`src/rtl/log2_range_reduce.sv`:
```
// log2 argument-reduction front end: classifies a float32 operand and splits it into k and m.
// Define LOG2_RR_FTZ_EN to flush subnormal inputs to zero. The NORM state and shifter are then omitted.
module log2_range_reduce #(
  parameter logic [31:0] OFFS    = 32'h004AFB0D,
  parameter logic [31:0] SQRT2_2 = 32'h3F3504F3
) (
  input  logic        clk,
  input  logic        rst,
  input  logic        in_valid,
  output logic        in_ready,
  input  logic [31:0] x_i,
  output logic        out_valid,
  input  logic        out_ready,
  output logic [8:0]  k_o,
  output logic [31:0] m_o,
  output logic        special_o,
  output logic [31:0] special_val_o
);

`ifdef LOG2_RR_FTZ_EN
  typedef enum logic [1:0] {S_IDLE = 2'd0, S_OUT = 2'd2} state_t;
`else
  typedef enum logic [1:0] {S_IDLE = 2'd0, S_NORM = 2'd1, S_OUT = 2'd2} state_t;
`endif

  typedef struct packed {
    logic [8:0]  k;
    logic [31:0] m;
  } red_t;

  // Adding OFFS carries into bit 23 exactly when the fraction is at or above sqrt(2)/2.
  // That bumps k. The masked remainder rebased on SQRT2_2 gives m in [sqrt(2)/2, sqrt(2)).
  function automatic red_t reduce(input logic [8:0] e, input logic [22:0] f);
    logic [31:0] t;
    red_t        r;
    t   = {9'b0, f} + OFFS;
    r.k = e + {8'b0, t[23]};
    r.m = (t & 32'h007FFFFF) + SQRT2_2;
    return r;
  endfunction

  state_t      state_q, state_d;
  logic [8:0]  k_q, k_d;
  logic [31:0] m_q, m_d;
  logic        sp_q, sp_d;
  logic [31:0] spv_q, spv_d;
  logic        accept;
  logic [8:0]  exp_x;
  red_t        red_x;

`ifndef LOG2_RR_FTZ_EN
  logic [23:0] mant_q, mant_d;
  logic [8:0]  e_q, e_d;
  logic [23:0] mant_sh;
  logic [8:0]  e_sh;
  red_t        red_n;
`endif

  assign in_ready  = (state_q == S_IDLE) || ((state_q == S_OUT) && out_ready);
  assign out_valid = (state_q == S_OUT);
  assign accept    = in_valid && in_ready;
  assign exp_x     = {1'b0, x_i[30:23]} - 9'd127;
  assign red_x     = reduce(exp_x, x_i[22:0]);

  assign k_o           = k_q;
  assign m_o           = m_q;
  assign special_o     = sp_q;
  assign special_val_o = spv_q;

  always_comb begin
    state_d = state_q;
    k_d     = k_q;
    m_d     = m_q;
    sp_d    = sp_q;
    spv_d   = spv_q;
`ifndef LOG2_RR_FTZ_EN
    mant_d  = mant_q;
    e_d     = e_q;
    mant_sh = {mant_q[22:0], 1'b0};
    e_sh    = e_q - 9'd1;
    red_n   = reduce(e_sh, mant_sh[22:0]);
`endif

    unique case (state_q)
`ifndef LOG2_RR_FTZ_EN
      S_NORM: begin
        mant_d = mant_sh;
        e_d    = e_sh;
        if (mant_sh[23]) begin
          k_d     = red_n.k;
          m_d     = red_n.m;
          sp_d    = 1'b0;
          spv_d   = '0;
          state_d = S_OUT;
        end
      end
`endif
      S_OUT: begin
        if (out_ready) state_d = S_IDLE;
      end
      default: ;
    endcase

    // A new accept overrides the drain to IDLE, so back-to-back operands need no bubble.
    if (accept) begin
      k_d     = '0;
      m_d     = '0;
      sp_d    = 1'b1;
      state_d = S_OUT;
      if (x_i[30:0] == 31'd0) begin
        spv_d = 32'hFF800000;
      end else if (x_i[31]) begin
        spv_d = 32'h7FFFFFFF;
      end else if (x_i >= 32'h7F800000) begin
        spv_d = x_i;
      end else if (x_i == 32'h3F800000) begin
        spv_d = '0;
      end else if (x_i[30:23] != 8'd0) begin
        k_d   = red_x.k;
        m_d   = red_x.m;
        sp_d  = 1'b0;
        spv_d = '0;
      end else begin
`ifdef LOG2_RR_FTZ_EN
        spv_d = 32'hFF800000;
`else
        sp_d    = 1'b0;
        spv_d   = '0;
        mant_d  = {1'b0, x_i[22:0]};
        e_d     = -9'sd126;
        state_d = S_NORM;
`endif
      end
    end
  end

  always_ff @(posedge clk) begin
    if (rst) begin
      state_q <= S_IDLE;
      k_q     <= '0;
      m_q     <= '0;
      sp_q    <= 1'b0;
      spv_q   <= '0;
`ifndef LOG2_RR_FTZ_EN
      mant_q  <= '0;
      e_q     <= '0;
`endif
    end else begin
      state_q <= state_d;
      k_q     <= k_d;
      m_q     <= m_d;
      sp_q    <= sp_d;
      spv_q   <= spv_d;
`ifndef LOG2_RR_FTZ_EN
      mant_q  <= mant_d;
      e_q     <= e_d;
`endif
    end
  end

endmodule
```
`config.mk`:
```
export PLATFORM = asap7
export DESIGN_NAME = log2_range_reduce
export DESIGN_NICKNAME = d
export VERILOG_FILES = /design/src/rtl/log2_range_reduce.sv
export SDC_FILE = /design/constraint.sdc
export NUM_CORES = 1
export LEC_CHECK = 0
export BUFFER_PORTS_ARGS = -buffer_cell BUFx4_ASAP7_75t_R
export CAP_MARGIN = 15
export CORE_MARGIN = 1
export CORE_UTILIZATION = 50
export CORNER = TC
export CTS_BUF_LIST = BUFx8_ASAP7_75t_R BUFx16f_ASAP7_75t_R
export CTS_CLUSTER_SIZE = 25
export DETAILED_ROUTE_END_ITERATION = 10
export PLACE_DENSITY = 0.83
export SLEW_MARGIN = 25
export SYNTH_ARGS = -nofsm -noshare
export SYNTH_HDL_FRONTEND = slang
export SYNTH_SLANG_ARGS = --single-unit
```
`constraint.sdc`:
```
# times in ps, capacitances in fF
create_clock -name clk -period 400 [get_ports clk]
set_input_delay 0 -clock clk [delete_from_list [all_inputs] [get_ports clk]]
set_output_delay 0 -clock clk [all_outputs]
set_load 2 [all_outputs]
```
; ---- Yosys cells after proc, flatten, opt, wreduce, memory -nomap -nowiden
; Index checks and enable logic that the tools add are counted.
; Widths: inputs -> output; s select.
[classes]
mux = 52
reduce_logical = 11
n_eq_ne = 5
n_lt_le_gt_ge = 1
n_addsub = 8
[ops]
columns = operator, count
row1 = $mux 32, 7
row2 = $mux 31, 7
row3 = $mux 24, 7
row4 = $mux 9, 15
row5 = $add 23x30->31 const B, 2
row6 = $add 23x23->24 const B, 2
row7 = $eq 32x30->1 const B, 1
row8 = $ge 32x31->1 const B, 1
row9 = $logic_not 31->1, 1
row10 = $add 9x1->9, 2
row11 = $mux 2, 8
row12 = $sub 8x7->9 const B, 1
row13 = $sub 9x1->9 const B, 1
row14 = $reduce_bool 8->1, 1
row15 = $mux 1, 7
row16 = $pmux 2 s2, 1
row17 = $reduce_bool 2->1, 2
row18 = $ne 3x1->1 const B, 1
row19 = $ne 3x3->1 const B, 1
row20 = $reduce_and 3->1, 1
row21 = $reduce_bool 3->1, 1
row22 = $eq 2x1->1 const B, 1
row23 = $eq 2x2->1 const B, 1
row24 = $logic_and 1x1->1, 2
row25 = 3 further kinds, 3
[totals]
reg_bits = 109
out_inout_bits = 76
wordCells = 84

; ---- Longest topological paths before layout
; Gate-level depths: netlist of run 1.
[logic_depth]
word_depth = 8
mapped_depth = 8
ltp_nobuf = 6

; ---- Least setup slack after synthesis of run 1
; OpenSTA, ideal clock, no wires.
[synth_timing]
path_type = register -> register
from = reg state_q[0]
to = reg e_q[0]
stages_incl_launch_ff = 9
path_slack_ps = 89.5
arrival_time_ps = 292.3
cell_sequence = DFFHQNx1 -> OA211x2 -> BUFx2 -> NAND2x1 -> OR2x6 -> NOR3x2 -> BUFx6f -> NOR2x1 -> OA21x2
[synth_via]
elab_chain_cells = 8
[synth_rtl]
columns = element, line
row1 = start: declaration, 42  ; state_t state_q, state_d;
row2 = start signal: assignment, 149  ; state_q <= state_d;
row3 = $eq 2x1->1, 84  ; unique case (state_q)
row4 = $mux 9, 84
row5 = $mux 9, 118  ; end else if (x_i[30:23] != 8'd0) begin
row6 = $mux 9, 116  ; end else if (x_i == 32'h3F800000) begin
row7 = $mux 9, 114  ; end else if (x_i >= 32'h7F800000) begin
row8 = $mux 9, 112  ; end else if (x_i[31]) begin
row9 = $mux 9, 110  ; if (x_i[30:0] == 31'd0) begin
row10 = $mux 9 *, 105  ; if (accept) begin
row11 = end signal: assignment, 146  ; e_q <= '0;
row12 = end signal: assignment, 156  ; e_q <= e_d;
row13 = end: declaration, 53  ; logic [8:0] e_q, e_d;
; Every way passes the cells marked *; elsewhere a longest branch is shown, timed or not.
; A chain may end at the register's enable or synchronous reset.

; ---- Final worst setup path of run 1
[layout_timing]
from = reg state_q[0]
to = reg mant_q[0]
[layout_via]
elab_chain_cells = 8
[layout_rtl]
columns = element, line
row1 = $eq 2x1->1, 84
row2 = $mux 24, 84
row3 = $mux 24, 118
row4 = $mux 24, 116
row5 = $mux 24, 114
row6 = $mux 24, 112
row7 = $mux 24, 110
row8 = $mux 24 *, 105
row9 = end signal: assignment, 155  ; mant_q <= mant_d;
row10 = end: declaration, 52  ; logic [23:0] mant_q, mant_d;
; Marked as above.

==> impl_metrics.json, run 1 <==
{
  "firstDrtPassIters": 2,
  "reg2reg_to": "mant_q[0]",
  "max_cap_viol_count": 0,
  "hold_violations": 0,
  "cp.arrival_ps": 407,
  "drtIter0Drc": 150,
  "async_reset_ff_share_pct": 0,
  "cts_sinks": 94,
  "crit_path_start_kind": "flip-flop",
  "worst_path_largest_cell_delay_ps": 68,
  "critPathCaptureType": "flip-flop",
  "syn_area_um2": 81.0,
  "cts_tree": "built",
  "core_area_um2": 158,
  "postCtsResizedCells": 0,
  "yosys.area.top_type": "DFFHQNx1",
  "m2_length_um": 681,
  "io_pins": 112,
  "final_cells": 856,
  "initial_core_util_pct": 51.4,
  "final.setup_skew_ps": 3.19,
  "wl_per_cell_um": 2.06,
  "syn_area_per_cell_um2": 0.123,
  "final_nets": 797,
  "slew_headroom_pct": 44.4,
  "grtUsageTotal_pct": 10.1,
  "leakagePower_nw": 95.9,
  "final_antenna_net_count": 0,
  "use_m4_pct": 2.59,
  "grt_pass1_wl_mm": 2.79,
  "wl_m4_um": 171,
  "wirelength_mm": 1.76,
  "gp_congestion": 0.566,
  "numCtsBuffers": 9,
  "pwr_density_cell_mw_per_mm2": 6490,
  "hold_path_class": "in -> reg",
  "cp.required_ps": 445,
  "whs_path_depth": 4,
  "first_global_vias": 5677,
  "hold_end": "k_o[6]",
  "status": "complete, no violations",
  "vdd_drop_max_mv": 2.11,
  "area_delta_synth_final_pct": 18.2,
  "fp.dieArea_um2": 217,
  "r2r-start": "state_q[0]",
  "synth_area_leaders": "DFFHQNx1 (34%), OA21x2 (11%), AND2x2 (6.0%)",
  "grt_use_m2_pct": 23.0,
  "crit_type": "reg -> reg",
  "dp.cells": 814,
  "drive_gt1_share_pct": 48.0,
  "synth-main-ff-cell": "DFFHQNx1",
  "row_count": 46,
  "holdCritStartpoint": "x_i[29]",
  "final_common_cell": "BUFx4",
  "setup_tns_ps": 0,
  "synth_warnings": 1,
  "die_h_um": 14.7,
  "yosysTopAreaCellShare_pct": 33.8,
  "synth_cell_types": 35,
  "root_buffer": "BUFx8",
  "busiest_layer": "M2",
  "cp_slowest_cell": "OA211x2",
  "fin_crit_sh_pct": 90.3,
  "ys_seq_elements": 94,
  "worst-r2r-cell-count": 8,
  "layout_common_cells": "BUFx4 (109), INVx1 (98), DFFHQNx1 (94)",
  "grt_max_degree": 40,
  "clockBufferDepth": 2,
  "worstMarginPinSlew_ps": 178,
  "report.final.slew_viol_count": 0,
  "vias": 6108,
  "clk_pin_slew_worst_paths_ps": 17,
  "grt_setup_unrepaired": "no",
  "cp_num_buf_inv": 2,
  "min_period_ps": 361,
  "port_buffers": 109,
  "crit_path_max_fanout": 26,
  "overflow": 0,
  "crit_chain": "OA211x2, NAND2x1, OR2x6, NOR3x2, BUFx3, OR3x1, AOI21x1, BUFx2",
  "wl_m3_um": 840,
  "fmax_ghz": 2.77,
  "h-tree-depth": 3,
  "finalSetupViolCount": 0,
  "r2r_slack_ps": 39,
  "cpLargestDelayFamily": "simple AND/OR/NAND/NOR gates",
  "antenna_cells": 0,
  "via_per_inst": 7.14,
  "synthCells": 658,
  "route.detailed.drc": 0,
  "dieWidth_um": 14.7,
  "use_m3_pct": 19.8,
  "ys_seq_area_share_pct": 33.8,
  "place_hpwl_mm": 1.26,
  "clk_latency_ps": 55
}
[power by group]
| group | internal, mW | switching, mW |
|---|---|---|
| combinational | 0.0671 | 0.0666 |
| sequential | 0.294 | 0.00609 |
| clock | 0.0952 | 0.0925 |
[timing repair]
action | in CTS | in global routing
hold endpoints to repair | 50 | 0
setup buffers | 0 | 0
hold buffers | 28 | 0
[cell type report]
| type | count | area (µm²) |
|---|---|---|
| Fill cell | 786 | 61.9 |
| Multi-Input combinational cell | 406 | 44.8 |
| Sequential cell | 94 | 27.4 |
| Timing Repair Buffer | 151 | 14.4 |
| Inverter | 97 | 4.26 |
| Tap cell | 92 | 2.68 |
| Clock buffer | 11 | 1.92 |
| Clock inverter | 3 | 0.160 |
| Tie cell | 2 | 0.0875 |
[routing by layer]
layer	up-vias	share of wire (%)
M7	-	0
M6	0	0
M5	0	3.8
M4	67	9.7
M3	370	48
M2	3239	39
M1	2432	-
[registers in the layout, indices dropped and copies added, names as in the netlist]
signal	flops
k_o	9
special_o	1
special_val_o	25
e_q	9
m_o	25
state_q	2
mant_q	23
[through the flow]
step	cell area, µm²	power (mW)	util, %	worst slack (ps)	hold WS, ps
final	95.7	0.622	60.7	38.8	5.57
after global routing	95.7	0.638	60.7	28.9	3.71
after CTS	95.7	0.623	60.7	44.1	2.41
after detailed placement	91.6	0.439	58.1	48.3	45.8
after global placement	91.6	0.438	58.1	56.1	46.3
after floorplan	81.0	0.395	-	89.5	10.0
[worst reg2reg max path, delay by kind of cell, from the launching register on]
kind                   cells  stage delay (ps)
buffers and inverters      2               66
flip-flops                 1               60
AO/OA/AOI/OAI              2               81
AND/OR/NAND/NOR            4              145
[Yosys cell counts (6+ instances only)]
| master | instances |
|---|---|
| AND2x2 | 56 |
| AND3x1 | 38 |
| AND4x1 | 7 |
| AO21x1 | 42 |
| AOI211x1 | 23 |
| AOI21x1 | 31 |
| BUFx2 | 55 |
| DFFHQNx1 | 94 |
| INVx1 | 97 |
| NAND2x1 | 12 |
| NOR2x1 | 14 |
| OA211x2 | 6 |
| OA21x2 | 87 |
| OA22x2 | 23 |
| OR2x2 | 8 |
| OR3x1 | 10 |
| OR4x1 | 9 |
| XNOR2x2 | 7 |
[worst max-delay path by stage]
stage	endpoint	slack, ps	cells past startpoint	start
after floorplan	e_q[0]	89	8	state_q[0]
after global placement	e_q[2]	56	7	state_q[0]
after detailed placement	e_q[5]	48	7	state_q[0]
after CTS	mant_q[0]	44	8	state_q[0]
after global routing	mant_q[0]	29	8	state_q[0]
final	mant_q[0]	39	8	state_q[0]
[cells by family (layout without fill, tap and decap cells)]
family	Yosys count	count (layout)	share of synthesized area [%]
and+or+nand+nor	168	168	19.7
buffers and inverters	157	262	10.8
AOI/OAI and AO/OA	228	228	33.6
other	1	2	0.0540
DFF	94	94	33.8
xor gates and xnor gates	10	10	1.98
No activity file was read; power rests on OpenSTA's default activity.
==> run 2, diff against run 1 <==
MAX_ROUTING_LAYER = M5   (was default)
clock period = 430 ps   (was 400 ps; I/O delays follow)
==> impl_metrics.json, run 2 (synthesis results as in run 1) <==
{
  "final_antenna_net_count": 0,
  "core_area_um2": 158,
  "final_common_cell": "BUFx4",
  "io_pins": 112,
  "dieWidth_um": 14.7,
  "area_delta_synth_final_pct": 17.2,
  "finalSetupViolCount": 0,
  "via_per_inst": 7.18,
  "drtIter0Drc": 99,
  "cp.required_ps": 472,
  "drive_gt1_share_pct": 47.4,
  "fp.dieArea_um2": 217,
  "finalHoldWorstSlack_ps": 3.22,
  "post_cts.repair.setup_buffers": 0,
  "timing.final.ws_setup_ps": 59.5,
  "gp_congestion": 0.630,
  "overflow": 0,
  "crit_type": "reg -> reg",
  "report.final.slew_viol_count": 0,
  "setup_tns_ps": 0,
  "place_ws_ps": 54.6,
  "crit_path_max_fanout": 52,
  "root_buffer": "BUFx8",
  "grtUsageTotal_pct": 12.9,
  "worstMarginPinSlew_ps": 213,
  "vias": 6080,
  "route.detailed.drc": 0,
  "cts_tree": "built",
  "grt_setup_unrepaired": "no",
  "wirelength_mm": 1.74,
  "vdd_drop_max_mv": 1.99,
  "cts_sinks": 94,
  "pwr_density_cell_mw_per_mm2": 6000,
  "wl_per_cell_um": 2.05,
  "hold_path_class": "in -> reg",
  "fmax_ghz": 2.70,
  "slew_headroom_pct": 33.5,
  "final_nets": 788,
  "grt_max_degree": 54,
  "clockBufferDepth": 2,
  "clk_pin_slew_worst_paths_ps": 17,
  "place_area_um2": 91.1,
  "layout_common_cells": "BUFx4 (109), INVx1 (98), DFFHQNx1 (94)",
  "place_hpwl_mm": 1.26,
  "port_buffers": 109,
  "first_global_vias": 5798,
  "crit_path_start_kind": "flip-flop",
  "max_cap_viol_count": 0,
  "fin_util_pct": 60.2,
  "firstDrtPassIters": 4,
  "cp.arrival_ps": 413,
  "clk_latency_ps": 56,
  "final_area_um2": 94.9,
  "fin_crit_sh_pct": 86.2,
  "hold_violations": 0,
  "initial_core_util_pct": 51.4,
  "die_h_um": 14.7,
  "critPathCaptureType": "flip-flop",
  "final.setup_skew_ps": 4.22,
  "min_period_ps": 370,
  "h-tree-depth": 3,
  "leakagePower_nw": 94.6,
  "grt_pass1_wl_mm": 2.78,
  "numCtsBuffers": 9,
  "row_count": 46,
  "antenna_cells": 0,
  "status": "complete, no violations"
}
==> run 2: cell count changes in the layout (fill, tap and decap cells not counted), sizes merged <==
cell	delta
INV	+1
BUF	-10
==> run 2: final timing paths <==
check / to / startpoint / slack [ps] / cells past startpoint
max: e_q[4] / state_q[0] / 60 / 6
min: k_o[3] / x_i[26] / 3 / 4
max reg2reg: e_q[4] / state_q[0] / 60 / 6
min reg2reg: k_o[4] / k_o[4] / 62 / 1
==> run 2: what timing repair did <==
action	in CTS	in global routing
endpoints found under the setup margin	0	0
hold endpoints to repair	49	0
hold buffers	26	0
resized for setup	0	0
==> run 2: routing by layer <==
metal	wire [µm]	part of all wire [%]	track usage, %
M7	0	0	-
M4	171	9.8	2.87
M5	61	3.5	2.88
M6	0	0	-
M3	832	48	19.9
M2	672	39	22.6
==> run 2: cell type report <==
cell class	count	area [µm²]
tap	92	2.68
sequential	94	27.4
inverter	97	4.26
multi-input combinational	406	44.8
clock buffer	10	1.75
tie	2	0.0875
clock inverter	4	0.204
timing repair buffer	142	13.7
fill	768	62.7
==> run 2: where the power goes <==
part	leakage [nW]	internal [mW]	total, mW	switching, mW
Sequential	20.9	0.274	0.279	0.00566
Clock	2.54	0.0810	0.166	0.0855
Combinational	71.1	0.0616	0.124	0.0619
==> run 2: through the flow <==
step           power, mW  cells
4_1_cts            0.570    847
3_5_place_dp       0.408    807
3_3_place_gp       0.407    807
6_report           0.569    847
5_1_grt            0.582    847
2_1_floorplan      0.367    659
==> run 2: critical path, stage by stage (launching register included) <==
cell and delay [ps]:
DFFHQNx1 60, OA211x2 47, NAND2x1 30, OR2x6 38, NOR3x2 79, NOR2x1 58
OA21x2 33
